### config.mk
export PLATFORM = asap7
export DESIGN_NAME = tt_sweep_ctrl
export DESIGN_NICKNAME = d
export VERILOG_FILES = /design/src/rtl/tt_sweep_ctrl.sv
export SDC_FILE = /design/constraint.sdc
export NUM_CORES = 1
export LEC_CHECK = 0
export ABC_AREA = 1
export BUFFER_PORTS_ARGS = -buffer_cell BUFx2_ASAP7_75t_R
export CORE_MARGIN = 1
export CORE_UTILIZATION = 60
export CORNER = BC
export DETAILED_ROUTE_END_ITERATION = 6
export HOLD_SLACK_MARGIN = 5.0
export PLACE_DENSITY = 0.85
export SETUP_SLACK_MARGIN = 30.0
export SLEW_MARGIN = 5
export SYNTH_ARGS = -nofsm -noshare
export SYNTH_HDL_FRONTEND = slang
export SYNTH_SLANG_ARGS = --single-unit
export TNS_END_PERCENT = 5
### constraint.sdc
# times in ps, capacitances in fF
create_clock -name clk -period 300 [get_ports clk]
set_input_delay 45 -clock clk [delete_from_list [all_inputs] [get_ports clk]]
set_output_delay 45 -clock clk [all_outputs]
set_load 3 [all_outputs]
### src/rtl/tt_sweep_ctrl.sv
// Truth-table extraction controller: sweeps a function-under-test through every
// input minterm and assembles its truth table, on-set size and expected-match flag.
module tt_sweep_ctrl #(
  parameter int N_IN    = 7,
  parameter int DUT_LAT = 0,
  localparam int TT_W   = 2**N_IN
) (
  input  logic              clk,
  input  logic              rst_n,
  input  logic              start,
  input  logic [TT_W-1:0]   expected,
  output logic [N_IN-1:0]   stim,
  input  logic              dut_out,
  output logic              busy,
  output logic              done,
  output logic [TT_W-1:0]   tt,
  output logic [N_IN:0]     ones_count,
  output logic              match
);

  typedef enum logic [1:0] {IDLE, DRIVE, DRAIN} state_t;

  localparam logic [N_IN-1:0] LAST_IDX = '1;

  state_t            state, state_nx;
  logic [TT_W-1:0]   expected_q;
  logic [N_IN-1:0]   cap_idx;
  logic              cap_vld;
  logic              drive_vld;
  logic              final_cap;
  logic [TT_W-1:0]   tt_cap;

  assign drive_vld = (state == DRIVE);

  // Index/valid pipeline matches the FUT latency so each dut_out lands on its own minterm.
  generate
    if (DUT_LAT == 0) begin : g_nolat
      assign cap_idx = stim;
      assign cap_vld = drive_vld;
    end else begin : g_lat
      logic [N_IN-1:0]    idx_q [DUT_LAT];
      logic [DUT_LAT-1:0] vld_q;

      always_ff @(posedge clk) begin
        if (!rst_n) begin
          for (int unsigned s = 0; s < DUT_LAT; s++) idx_q[s] <= '0;
          vld_q <= '0;
        end else begin
          idx_q[0] <= stim;
          vld_q[0] <= drive_vld;
          for (int unsigned s = 1; s < DUT_LAT; s++) begin
            idx_q[s] <= idx_q[s-1];
            vld_q[s] <= vld_q[s-1];
          end
        end
      end

      assign cap_idx = idx_q[DUT_LAT-1];
      assign cap_vld = vld_q[DUT_LAT-1];
    end
  endgenerate

  assign final_cap = cap_vld && (cap_idx == LAST_IDX);

  always_ff @(posedge clk) begin
    if (!rst_n) state <= IDLE;
    else        state <= state_nx;
  end

  // The sweep ends on the last capture rather than a drain counter, so DRAIN spans DUT_LAT cycles.
  always_comb begin
    state_nx = state;
    case (state)
      IDLE:    if (start) state_nx = DRIVE;
      DRIVE: begin
        if (final_cap)              state_nx = IDLE;
        else if (stim == LAST_IDX)  state_nx = DRAIN;
      end
      DRAIN:   if (final_cap) state_nx = IDLE;
      default: state_nx = IDLE;
    endcase
  end

  always_comb begin
    busy   = (state != IDLE);
    tt_cap = tt;
    if (cap_vld) tt_cap[cap_idx] = dut_out;
  end

  always_ff @(posedge clk) begin
    if (!rst_n) begin
      stim       <= '0;
      tt         <= '0;
      ones_count <= '0;
      expected_q <= '0;
      done       <= 1'b0;
      match      <= 1'b0;
    end else begin
      done <= 1'b0;
      if (state == IDLE) begin
        stim <= '0;
        if (start) begin
          expected_q <= expected;
          tt         <= '0;
          ones_count <= '0;
          match      <= 1'b0;
        end
      end else begin
        if (cap_vld) begin
          tt         <= tt_cap;
          ones_count <= ones_count + {{N_IN{1'b0}}, dut_out};
        end
        if (final_cap) begin
          done  <= 1'b1;
          match <= (tt_cap == expected_q);
          stim  <= '0;
        end else if (state == DRIVE && stim != LAST_IDX) begin
          stim <= stim + N_IN'(1);
        end
      end
    end
  end

endmodule

==> results.json, run 1 <==
{
  "p_seq_share_pct": 45.7,
  "finalWeightedCongestion": 0.670,
  "violations": "max-slew violations, negative setup slack",
  "setup-tns-final_ps": -1693,
  "p_sw_share_pct": 28.8,
  "synth.net_count": 2563,
  "setup_slack_ps": -53.5,
  "routed-via-count": 25100,
  "required_ps": 368,
  "cp_slowest_cell": "OR4x1",
  "grt_overflow": 0,
  "maxCapViolations": 0,
  "ys_seq_elements": 275,
  "finalCritPeriodShare_pct": 118,
  "hp-class": "input port to register",
  "cts.sinks": 275,
  "numPortBuffers": 277,
  "root_buffer": "BUFx8",
  "critPathLaunchType": "register",
  "slew_headroom_pct": -36.0,
  "critPathMaxFanout": 110,
  "p_leak_nw": 224,
  "cp-end-kind": "register",
  "insertion_delay_ps": 69,
  "dieArea_sq_um": 578,
  "setup_viol": 54,
  "slowest_delay_ps": 83,
  "core_sq_um": 481,
  "p_switching_mw": 0.940,
  "nets": 2853,
  "synthCells": 2431,
  "cts_max_path_buffers": 3,
  "initial_core_util_pct": 60.7,
  "crit_chain": "INVx4, BUFx3, BUFx6f, OR4x1, OA211x2",
  "drc": 0,
  "wirelength_microns": 9200,
  "synthAdderAreaFrac_pct": 0,
  "ant_nets": 0,
  "grt_max_degree": 111,
  "fmax_mhz": 2830,
  "status": "complete, but fails checks",
  "synth_comb_area_leader": "simple AND/OR/NAND/NOR gates",
  "skew_ps": 8.54,
  "netlist.top_cell.by_area": "DFFHQNx1",
  "p_comb_share_pct": 18.0,
  "ys_top_cells_by_area": "DFFHQNx1 28%, NOR2x1 8.2%, AOI21x1 8.1%",
  "yosys_warnings": 1,
  "drtIter0Drc": 622,
  "drv_slew": 61,
  "power.internal_mw": 2.32,
  "synth_top_cell_area_share_pct": 27.5,
  "via_per_inst": 8.66,
  "hpwl_microns": 6980,
  "syn_area_sq_um": 292,
  "clk_pin_slew_ps": 19,
  "htreeDepth": 1,
  "crit_type": "register to register",
  "p_clk_share_pct": 36.3,
  "io-pin-count": 278,
  "crit_arrival_ps": 421,
  "grtUsageTotal_pct": 18.4,
  "drtPass1Iterations": 6,
  "hold-worst-slack_ps": 10.1,
  "vdd_drop_max_mv": 7.77,
  "finalPower_mw": 3.27,
  "yosys.area_share.simple_pct": 35.0,
  "ys_types": 35,
  "std_cell_rows": 81,
  "power.density_nw_per_um2": 9930,
  "cts_buffers": 17,
  "cts_tree": "built",
  "pre_cts_slack_ps": -5.32,
  "worst_slew_pin_slew_ps": 435,
  "synth-xor-area-share_pct": 0.330,
  "grt_pass1_wl_microns": 13300,
  "area_growth_pct": 12.8,
  "final_util_pct": 68.4,
  "die_w_microns": 24.0,
  "rsz0062_at_grt": "yes",
  "ys_seq_area_share_pct": 27.5,
  "avgSynthCellArea_sq_um": 0.120,
  "die_y_microns": 24.0,
  "routedWlPerCell_microns": 3.18,
  "drive_above_1_share_pct": 31.9,
  "diodes": 0,
  "synth_compound_area_share_pct": 26.9,
  "grt_pass1_vias": 22300,
  "final_hold_viol_count": 0,
  "min_period_ps": 354
}
layout make-up:
type / count / area (sq um)
Multi-Input combinational cell: 1667 / 183
Fill cell: 2323 / 152
Clock buffer: 27 / 6.88
Tap cell: 162 / 4.72
Sequential cell: 275 / 80.3
Clock inverter: 3 / 0.292
Timing Repair Buffer: 473 / 40.8
Inverter: 287 / 13.1
cell families after synthesis:
kind of cell	after synthesis
AO/OA/AOI/OAI	684
XOR/XNOR	6
buffers and inverters	489
flip-flops	275
AND/OR/NAND/NOR	977
what timing repair did:
item	4_1_cts	5_1_grt
gates cloned	1	0
hold buffers	29	0
endpoints found under the setup margin	2	38
hold endpoints to repair	29	0
setup buffers	20	11
pin swaps	14	20
gates resized for setup	32	9
registers in the layout (all words and copies together) (netlist names):
signal / cells
match: 1
done: 1
state: 2
tt: 128
ones_count: 8
stim: 7
expected_q: 128
worst max-delay path, delay by kind of cell (launching register included):
kind,cells,cell delay (ps)
flip-flops,1,54
buffers and inverters,3,46
AND/OR/NAND/NOR,1,83
AO/OA/AOI/OAI,1,31
power groups by stage:
stage	clock (mW)	combinational [mW]	sequential, mW
after global routing	1.21	0.599	1.49
final	1.19	0.586	1.49
after global placement	0	0.551	1.54
after floorplan	0	0.443	1.53
after detailed placement	0	0.556	1.54
after CTS	1.17	0.570	1.50
cells in the final DEF (no fill, tap or decap), drive strengths merged:
| cell | n |
|---|---|
| BUF | 500 |
| INV | 290 |
| NOR2 | 286 |
| DFFHQN | 275 |
| NAND2 | 222 |
| AOI21 | 202 |
| OAI21 | 185 |
| AND2 | 169 |
| NAND3 | 145 |
| AO32 | 130 |
| OA211 | 108 |
| OR4 | 102 |
| AO21 | 49 |
| NOR3 | 32 |
| AND3 | 19 |
| OA21 | 5 |
| XOR2 | 5 |
| AOI211 | 2 |
| OAI22 | 2 |
| AND4 | 1 |
| OR3 | 1 |
| XNOR2 | 1 |
| AOI22 | 1 |
synth_stat cells:
master,instances
OA21x2,5
NOR2x1,273
OR3x1,1
BUFx4,4
OAI22x1,2
AOI22x1,1
INVx2,18
AND2x4,1
DFFHQNx1,275
INVx3,3
NAND3x1,142
XNOR2x2,1
INVx1,263
AOI211x1,2
BUFx2,142
AO21x1,49
NOR2x2,13
OAI21x1,185
NAND2x1,208
BUFx3,29
OA211x2,108
INVx4,3
AOI21x1,202
NAND2x2,14
AND2x2,168
BUFx4f,13
AND3x1,19
OR4x1,102
BUFx6f,14
NAND3x2,3
NOR3x2,1
NOR3x1,31
XOR2x2,5
AND4x1,1
AO32x1,130
through the flow:
stage,std cells,cell area (sq um)
after global routing,2894,329
final,2894,329
after detailed placement,2803,314
after global placement,2803,314
after CTS,2883,327
after floorplan,2431,292
routing by layer:
layer	GRT usage, %	wire length (microns)	vias up
M7	0	0	-
M6	0	10	0
M5	5.47	484	8
M4	7.76	1740	397
M3	36.8	4320	2684
M2	40.1	2650	13100
M1	-	-	8847
worst paths after layout:
check,startpoint,slack (ps),to,cells after the start
setup / recovery,state[0],-54,expected_q[54],5
hold / removal,expected[82],10,expected_q[82],3
setup reg to reg,state[0],-54,expected_q[54],5
hold reg to reg,ones_count[5],41,ones_count[5],1
Note: power is estimated with default switching activity, not from simulation.
==> run 2: changes to the inputs <==
==> constraint.sdc (replaced) <==
# times in ps, capacitances in fF
create_clock -name clk -period 300 [get_ports clk]
set_input_delay 30 -clock clk [delete_from_list [all_inputs] [get_ports clk]]
set_output_delay 30 -clock clk [all_outputs]
set_load 3 [all_outputs]
==> run 2 against run 1 <==
  * The run now ends clean
  * Flip-flop and latch count stayed put
  * Utilization is 3.0 points higher
  * Clock-buffer cell count decreased by 2
  * Design area grew 4.4%
  * Cell count rose by 5.3%
  * Combinational power rose by 7.3%
  * Wire length up 3.7%
  * Fmax increased by 22%
  * Critical path type unchanged
  * Critical endpoint is now match
  * Largest power group unchanged
  * Highest routed layer unchanged
==> results.json, run 2 (synthesis results as in run 1) <==
{
  "die_y_microns": 24.0,
  "fin_area_sq_um": 343,
  "drive_above_1_share_pct": 36.2,
  "power.density_nw_per_um2": 9300,
  "wirelength_microns": 9540,
  "cp_slowest_cell": "DFFHQNx1",
  "final_cells": 3048,
  "slowest_delay_ps": 48,
  "setup-tns-final_ps": 0,
  "cts_tree": "built",
  "cts_max_path_buffers": 3,
  "p_leak_nw": 236,
  "drv_slew": 0,
  "area_growth_pct": 17.7,
  "reg2reg_slack_ps": 10,
  "crit_type": "register to register",
  "status": "complete, no violations",
  "routed-via-count": 26200,
  "placed_area_sq_um": 314,
  "routedWlPerCell_microns": 3.13,
  "grt_max_degree": 118,
  "required_ps": 367,
  "critPathLaunchType": "register",
  "largest_registers": "expected_q (128), tt (128), ones_count (8)",
  "rsz0062_at_grt": "yes",
  "p_clk_share_pct": 33.5,
  "m2Wirelength_microns": 2690,
  "clk_pin_slew_ps": 20,
  "insertion_delay_ps": 67,
  "finalPower_mw": 3.19,
  "cp-end-kind": "register",
  "grt_pass1_wl_microns": 13600,
  "crit_start": "stim[1]",
  "area.sequential_sq_um": 80.2,
  "vdd_drop_max_mv": 8.87,
  "critPathMaxFanout": 10,
  "numPortBuffers": 277,
  "p_switching_mw": 0.932,
  "r2r-start": "stim[1]",
  "dieArea_sq_um": 578,
  "drtPass1Iterations": 4,
  "hpwl_microns": 6970,
  "diodes": 0,
  "setup_viol": 0,
  "io-pin-count": 278,
  "root_buffer": "BUFx8",
  "m3_length_microns": 4510,
  "crit_chain": "BUFx6f, NOR2x2, INVx1, NOR2x2, BUFx6f, NAND2x2, NOR2x1, OAI21x1, NAND2x1, NAND2x1, NOR2x1, NAND3x1, NOR3x1, NAND3x1, AOI21x1",
  "multi_input_area_sq_um": 184,
  "min_period_ps": 290,
  "power.internal_mw": 2.26,
  "drc": 0,
  "hp-class": "input port to register",
  "maxCapViolations": 0,
  "final_cell_mix": "433 x BUFx2, 271 x DFFHQNx1, 260 x INVx1, 260 x NOR2x1, 202 x AOI21x1",
  "cts.sinks": 275,
  "htreeDepth": 1,
  "crit_arrival_ps": 357,
  "via_per_inst": 8.61,
  "routed-wl-m4_microns": 1760,
  "grt_pass1_vias": 23000,
  "std_cell_rows": 81,
  "hold-worst-slack_ps": 6.45,
  "nets": 3010,
  "min_from": "expected[28]",
  "p_comb_share_pct": 19.7,
  "finalWeightedCongestion": 0.661,
  "fillers": 2089,
  "initial_core_util_pct": 60.7,
  "slew_headroom_pct": 28.9,
  "p_sw_share_pct": 29.2,
  "cts_buffers": 16,
  "ant_nets": 0,
  "skew_ps": 4.82,
  "p_seq_share_pct": 46.8,
  "worst_slew_pin_slew_ps": 228,
  "drtIter0Drc": 690,
  "core_sq_um": 481,
  "die_w_microns": 24.0,
  "layout_commonest_cell": "BUFx2",
  "final_hold_viol_count": 0,
  "grtUsageTotal_pct": 18.9,
  "fmax_mhz": 3450,
  "finalCritPeriodShare_pct": 96.6,
  "grt_overflow": 0,
  "place_inst": 2796
}
-- run 2: cell count changes in the layout (fill, tap and decap cells not counted), moves of 7 or more --
cell	previous run	this run
BUFx2	306	433
BUFx3	105	127
NAND3x1	141	131
NAND3x2	4	14
NOR2x1	270	260
NOR2x2	16	26
BUFx4f	6	13
INVx2	16	9
-- run 2: worst paths after layout --
| check | cells past startpoint | end |
|---|---|---|
| worst max-delay path | 15 | match |
| worst max register to register | 15 | match |
| worst min-delay path | 3 | expected_q[28] |
| worst min register to register | 1 | ones_count[5] |
-- run 2: timing repair --
item,CTS,global route
hold buffers,152,1
setup buffers,19,51
hold endpoints to repair,123,1
gates cloned,2,1
endpoints found under the setup margin,1,77
gates resized for setup,45,50
pin swaps,22,30
-- run 2: power by group through the flow --
stage               logic (mW)  registers (mW)  clock network (mW)
detailed placement       0.556            1.54                   0
global route             0.645            1.50                1.09
global placement         0.552            1.54                   0
floorplan                0.443            1.53                   0
CTS                      0.608            1.50                1.05
finish                   0.629            1.49                1.07
-- run 2: worst max-delay path: cells and delay by family, from the launching register on --
family,cells,cell delay (ps)
DFF,1,48
and+or+nand+nor,10,149
AOI/OAI and AO/OA,2,23
buffers and inverters,3,56
-- run 2: area by class of cell --
type,count,share of cell area (%)
Tap cell,162,1.38
Sequential cell,275,23.4
Clock inverter,1,0.0212
Inverter,287,3.88
Timing Repair Buffer,631,15.8
Multi-Input combinational cell,1667,53.8
Clock buffer,25,1.75
-- run 2: per-layer routing --
| layer | track usage (%) | vias to the layer above | share of wire [%] |
|---|---|---|---|
| M7 | 0 | - | 0 |
| M6 | 0.327 | 0 | 0.22 |
| M5 | 6.66 | 10 | 5.8 |
| M4 | 7.57 | 407 | 18 |
| M3 | 37.4 | 2850 | 47 |
| M2 | 40.8 | 13800 | 28 |
| M1 | - | 9149 | - |
-- run 2: through the flow --
step | utilization (%) | worst slack [ps]
3_5_place_dp | 65.3 | 2.31
4_1_cts | 69.8 | 19.6
3_3_place_gp | 65.3 | 4.95
2_1_floorplan | - | 30.0
5_1_grt | 71.4 | 4.06
6_report | 71.4 | 10.3
==> run 3: changes to the inputs <==
--- a/config.mk
+++ b/config.mk
@@ -13,6 +13,7 @@
 export DETAILED_ROUTE_END_ITERATION = 6
 export HOLD_SLACK_MARGIN = 5.0
 export PLACE_DENSITY = 0.85
+export RECOVER_POWER = 25
 export SETUP_SLACK_MARGIN = 30.0
 export SLEW_MARGIN = 5
 export SYNTH_ARGS = -nofsm -noshare
==> run 3 against run 2 <==
  * Critical path depth did not move
  * Utilization barely moved
  * Clock-buffer cell count did not move
  * Register-to-register slack got worse by 3 ps
  * Worst setup slack got worse by 2.7 ps
  * Largest cell class unchanged
==> results.json, run 3 (synthesis results as in run 1) <==
{
  "fin_area_sq_um": 343,
  "placed_area_sq_um": 314,
  "maxCapViolations": 0,
  "rsz0062_at_grt": "yes",
  "critPathMaxFanout": 12,
  "wirelength_microns": 9540,
  "m3_length_microns": 4510,
  "insertion_delay_ps": 68,
  "die_y_microns": 24.0,
  "hold-worst-slack_ps": 5.54,
  "power.internal_mw": 2.26,
  "final_cell_mix": "434 x BUFx2, 271 x DFFHQNx1, 261 x INVx1",
  "crit_type": "register to register",
  "setup-tns-final_ps": 0,
  "layout_commonest_cell": "BUFx2",
  "p_clk_share_pct": 33.4,
  "root_buffer": "BUFx8",
  "hold_path_end": "expected_q[28]",
  "multi_input_area_sq_um": 184,
  "fmax_mhz": 3420,
  "htreeDepth": 1,
  "cts_max_path_buffers": 3,
  "grt_pass1_wl_microns": 13600,
  "dieArea_sq_um": 578,
  "ant_nets": 0,
  "drv_slew": 0,
  "reg2reg_slack_ps": 8,
  "initial_core_util_pct": 60.7,
  "slowest_delay_ps": 43,
  "power.density_nw_per_um2": 9290,
  "area_growth_pct": 17.7,
  "critPathMostFrequentCell": "NOR2x1",
  "via_per_inst": 8.60,
  "m2Wirelength_microns": 2720,
  "min_period_ps": 292,
  "fillers": 2091,
  "grtUsageTotal_pct": 18.9,
  "drive_above_1_share_pct": 36.2,
  "setup_viol": 0,
  "routed-wl-m4_microns": 1730,
  "diodes": 0,
  "grt_pass1_vias": 23000,
  "worst_slew_pin_slew_ps": 236,
  "die_w_microns": 24.0,
  "skew_ps": 5.34,
  "cts.sinks": 275,
  "rr_endpoint": "match",
  "core_sq_um": 481,
  "routedWlPerCell_microns": 3.13,
  "slew_headroom_pct": 26.2,
  "critPathLaunchType": "register",
  "finalWeightedCongestion": 0.661,
  "nets": 3010,
  "grt_max_degree": 118,
  "p_comb_share_pct": 19.7,
  "finalCritPeriodShare_pct": 97.5,
  "vdd_drop_max_mv": 8.85,
  "grt_overflow": 0,
  "required_ps": 367,
  "final_util_pct": 71.4,
  "io-pin-count": 278,
  "cts_buffers": 16,
  "p_switching_mw": 0.930,
  "largest_registers": "expected_q (128), tt (128), ones_count (8)",
  "pre_cts_slack_ps": 2.31,
  "cp_slowest_cell": "DFFHQNx1",
  "numPortBuffers": 277,
  "r2r_cells": 15,
  "routed-via-count": 26200,
  "clk_pin_slew_ps": 19,
  "drc": 0,
  "crit_start": "stim[1]",
  "min_from": "expected[28]",
  "worstHoldPathCells": 3,
  "area.sequential_sq_um": 80.2,
  "r2r-start": "stim[1]",
  "hpwl_microns": 6970,
  "std_cell_rows": 81,
  "top_layer": "M6",
  "setup_slack_ps": 7.54,
  "p_leak_nw": 236,
  "drtPass1Iterations": 4,
  "crit_chain": "INVx1, NOR2x2, INVx2, NOR2x1, BUFx6f, NAND3x1, AOI21x1, NOR2x1, NOR2x1, NAND2x1, NOR2x1, NAND2x1, NOR3x1, NAND3x1, AOI21x1",
  "drtIter0Drc": 743,
  "cp-end-kind": "register",
  "status": "complete, no violations",
  "final_hold_viol_count": 0,
  "hp-class": "input port to register",
  "cts_tree": "built",
  "crit_arrival_ps": 359,
  "p_sw_share_pct": 29.2,
  "p_seq_share_pct": 46.9
}
==> run 3: area by class of cell <==
class | instances | area share (%)
multi-input combinational | 1667 | 53.8
tap | 162 | 1.38
clock buffer | 25 | 1.75
clock inverter | 1 | 0.0212
timing repair buffer | 631 | 15.8
inverter | 287 | 3.87
sequential | 275 | 23.4
==> run 3: power by group through the flow <==
stage / logic (mW) / registers, mW / clock network [mW]
floorplan: 0.443 / 1.53 / 0
global placement: 0.552 / 1.54 / 0
detailed placement: 0.556 / 1.54 / 0
CTS: 0.608 / 1.50 / 1.05
global route: 0.645 / 1.50 / 1.09
finish: 0.628 / 1.49 / 1.07
==> run 3: through the flow <==
step                cells  total power [mW]
floorplan            2431              1.97
global placement     2796              2.09
detailed placement   2796              2.09
CTS                  2995              3.16
global route         3048              3.23
finish               3048              3.19
==> run 3: worst max-delay path: cells and delay by family, from the launching register on <==
kind                   cells  cell delay (ps)
buffers and inverters      3               59
and+or+nand+nor           10              155
DFF                        1               43
AOI/OAI and AO/OA          2               18
==> run 3: timing repair <==
item                                    4_1_cts  5_1_grt
pin swaps                                    22       30
endpoints found under the hold margin       123        1
hold buffers                                152        1
resized for setup                            45       50
endpoints found under the setup margin        1       77
setup buffers                                19       51
gates cloned                                  2        1
==> run 3: worst max-delay path by stage <==
stage	end	slack, ps	depth (start not counted)
2_1_floorplan	match	30	16
3_3_place_gp	match	5	15
3_5_place_dp	match	2	15
4_1_cts	match	20	16
5_1_grt	match	2	15
6_report	match	8	15
==> run 3: routing by layer <==
layer | track usage (%) | vias to the layer above
M1 | - | 9150
M2 | 40.8 | 13800
M3 | 37.4 | 2842
M4 | 7.57 | 385
M5 | 6.66 | 8
M6 | 0.327 | 0
M7 | 0 | -
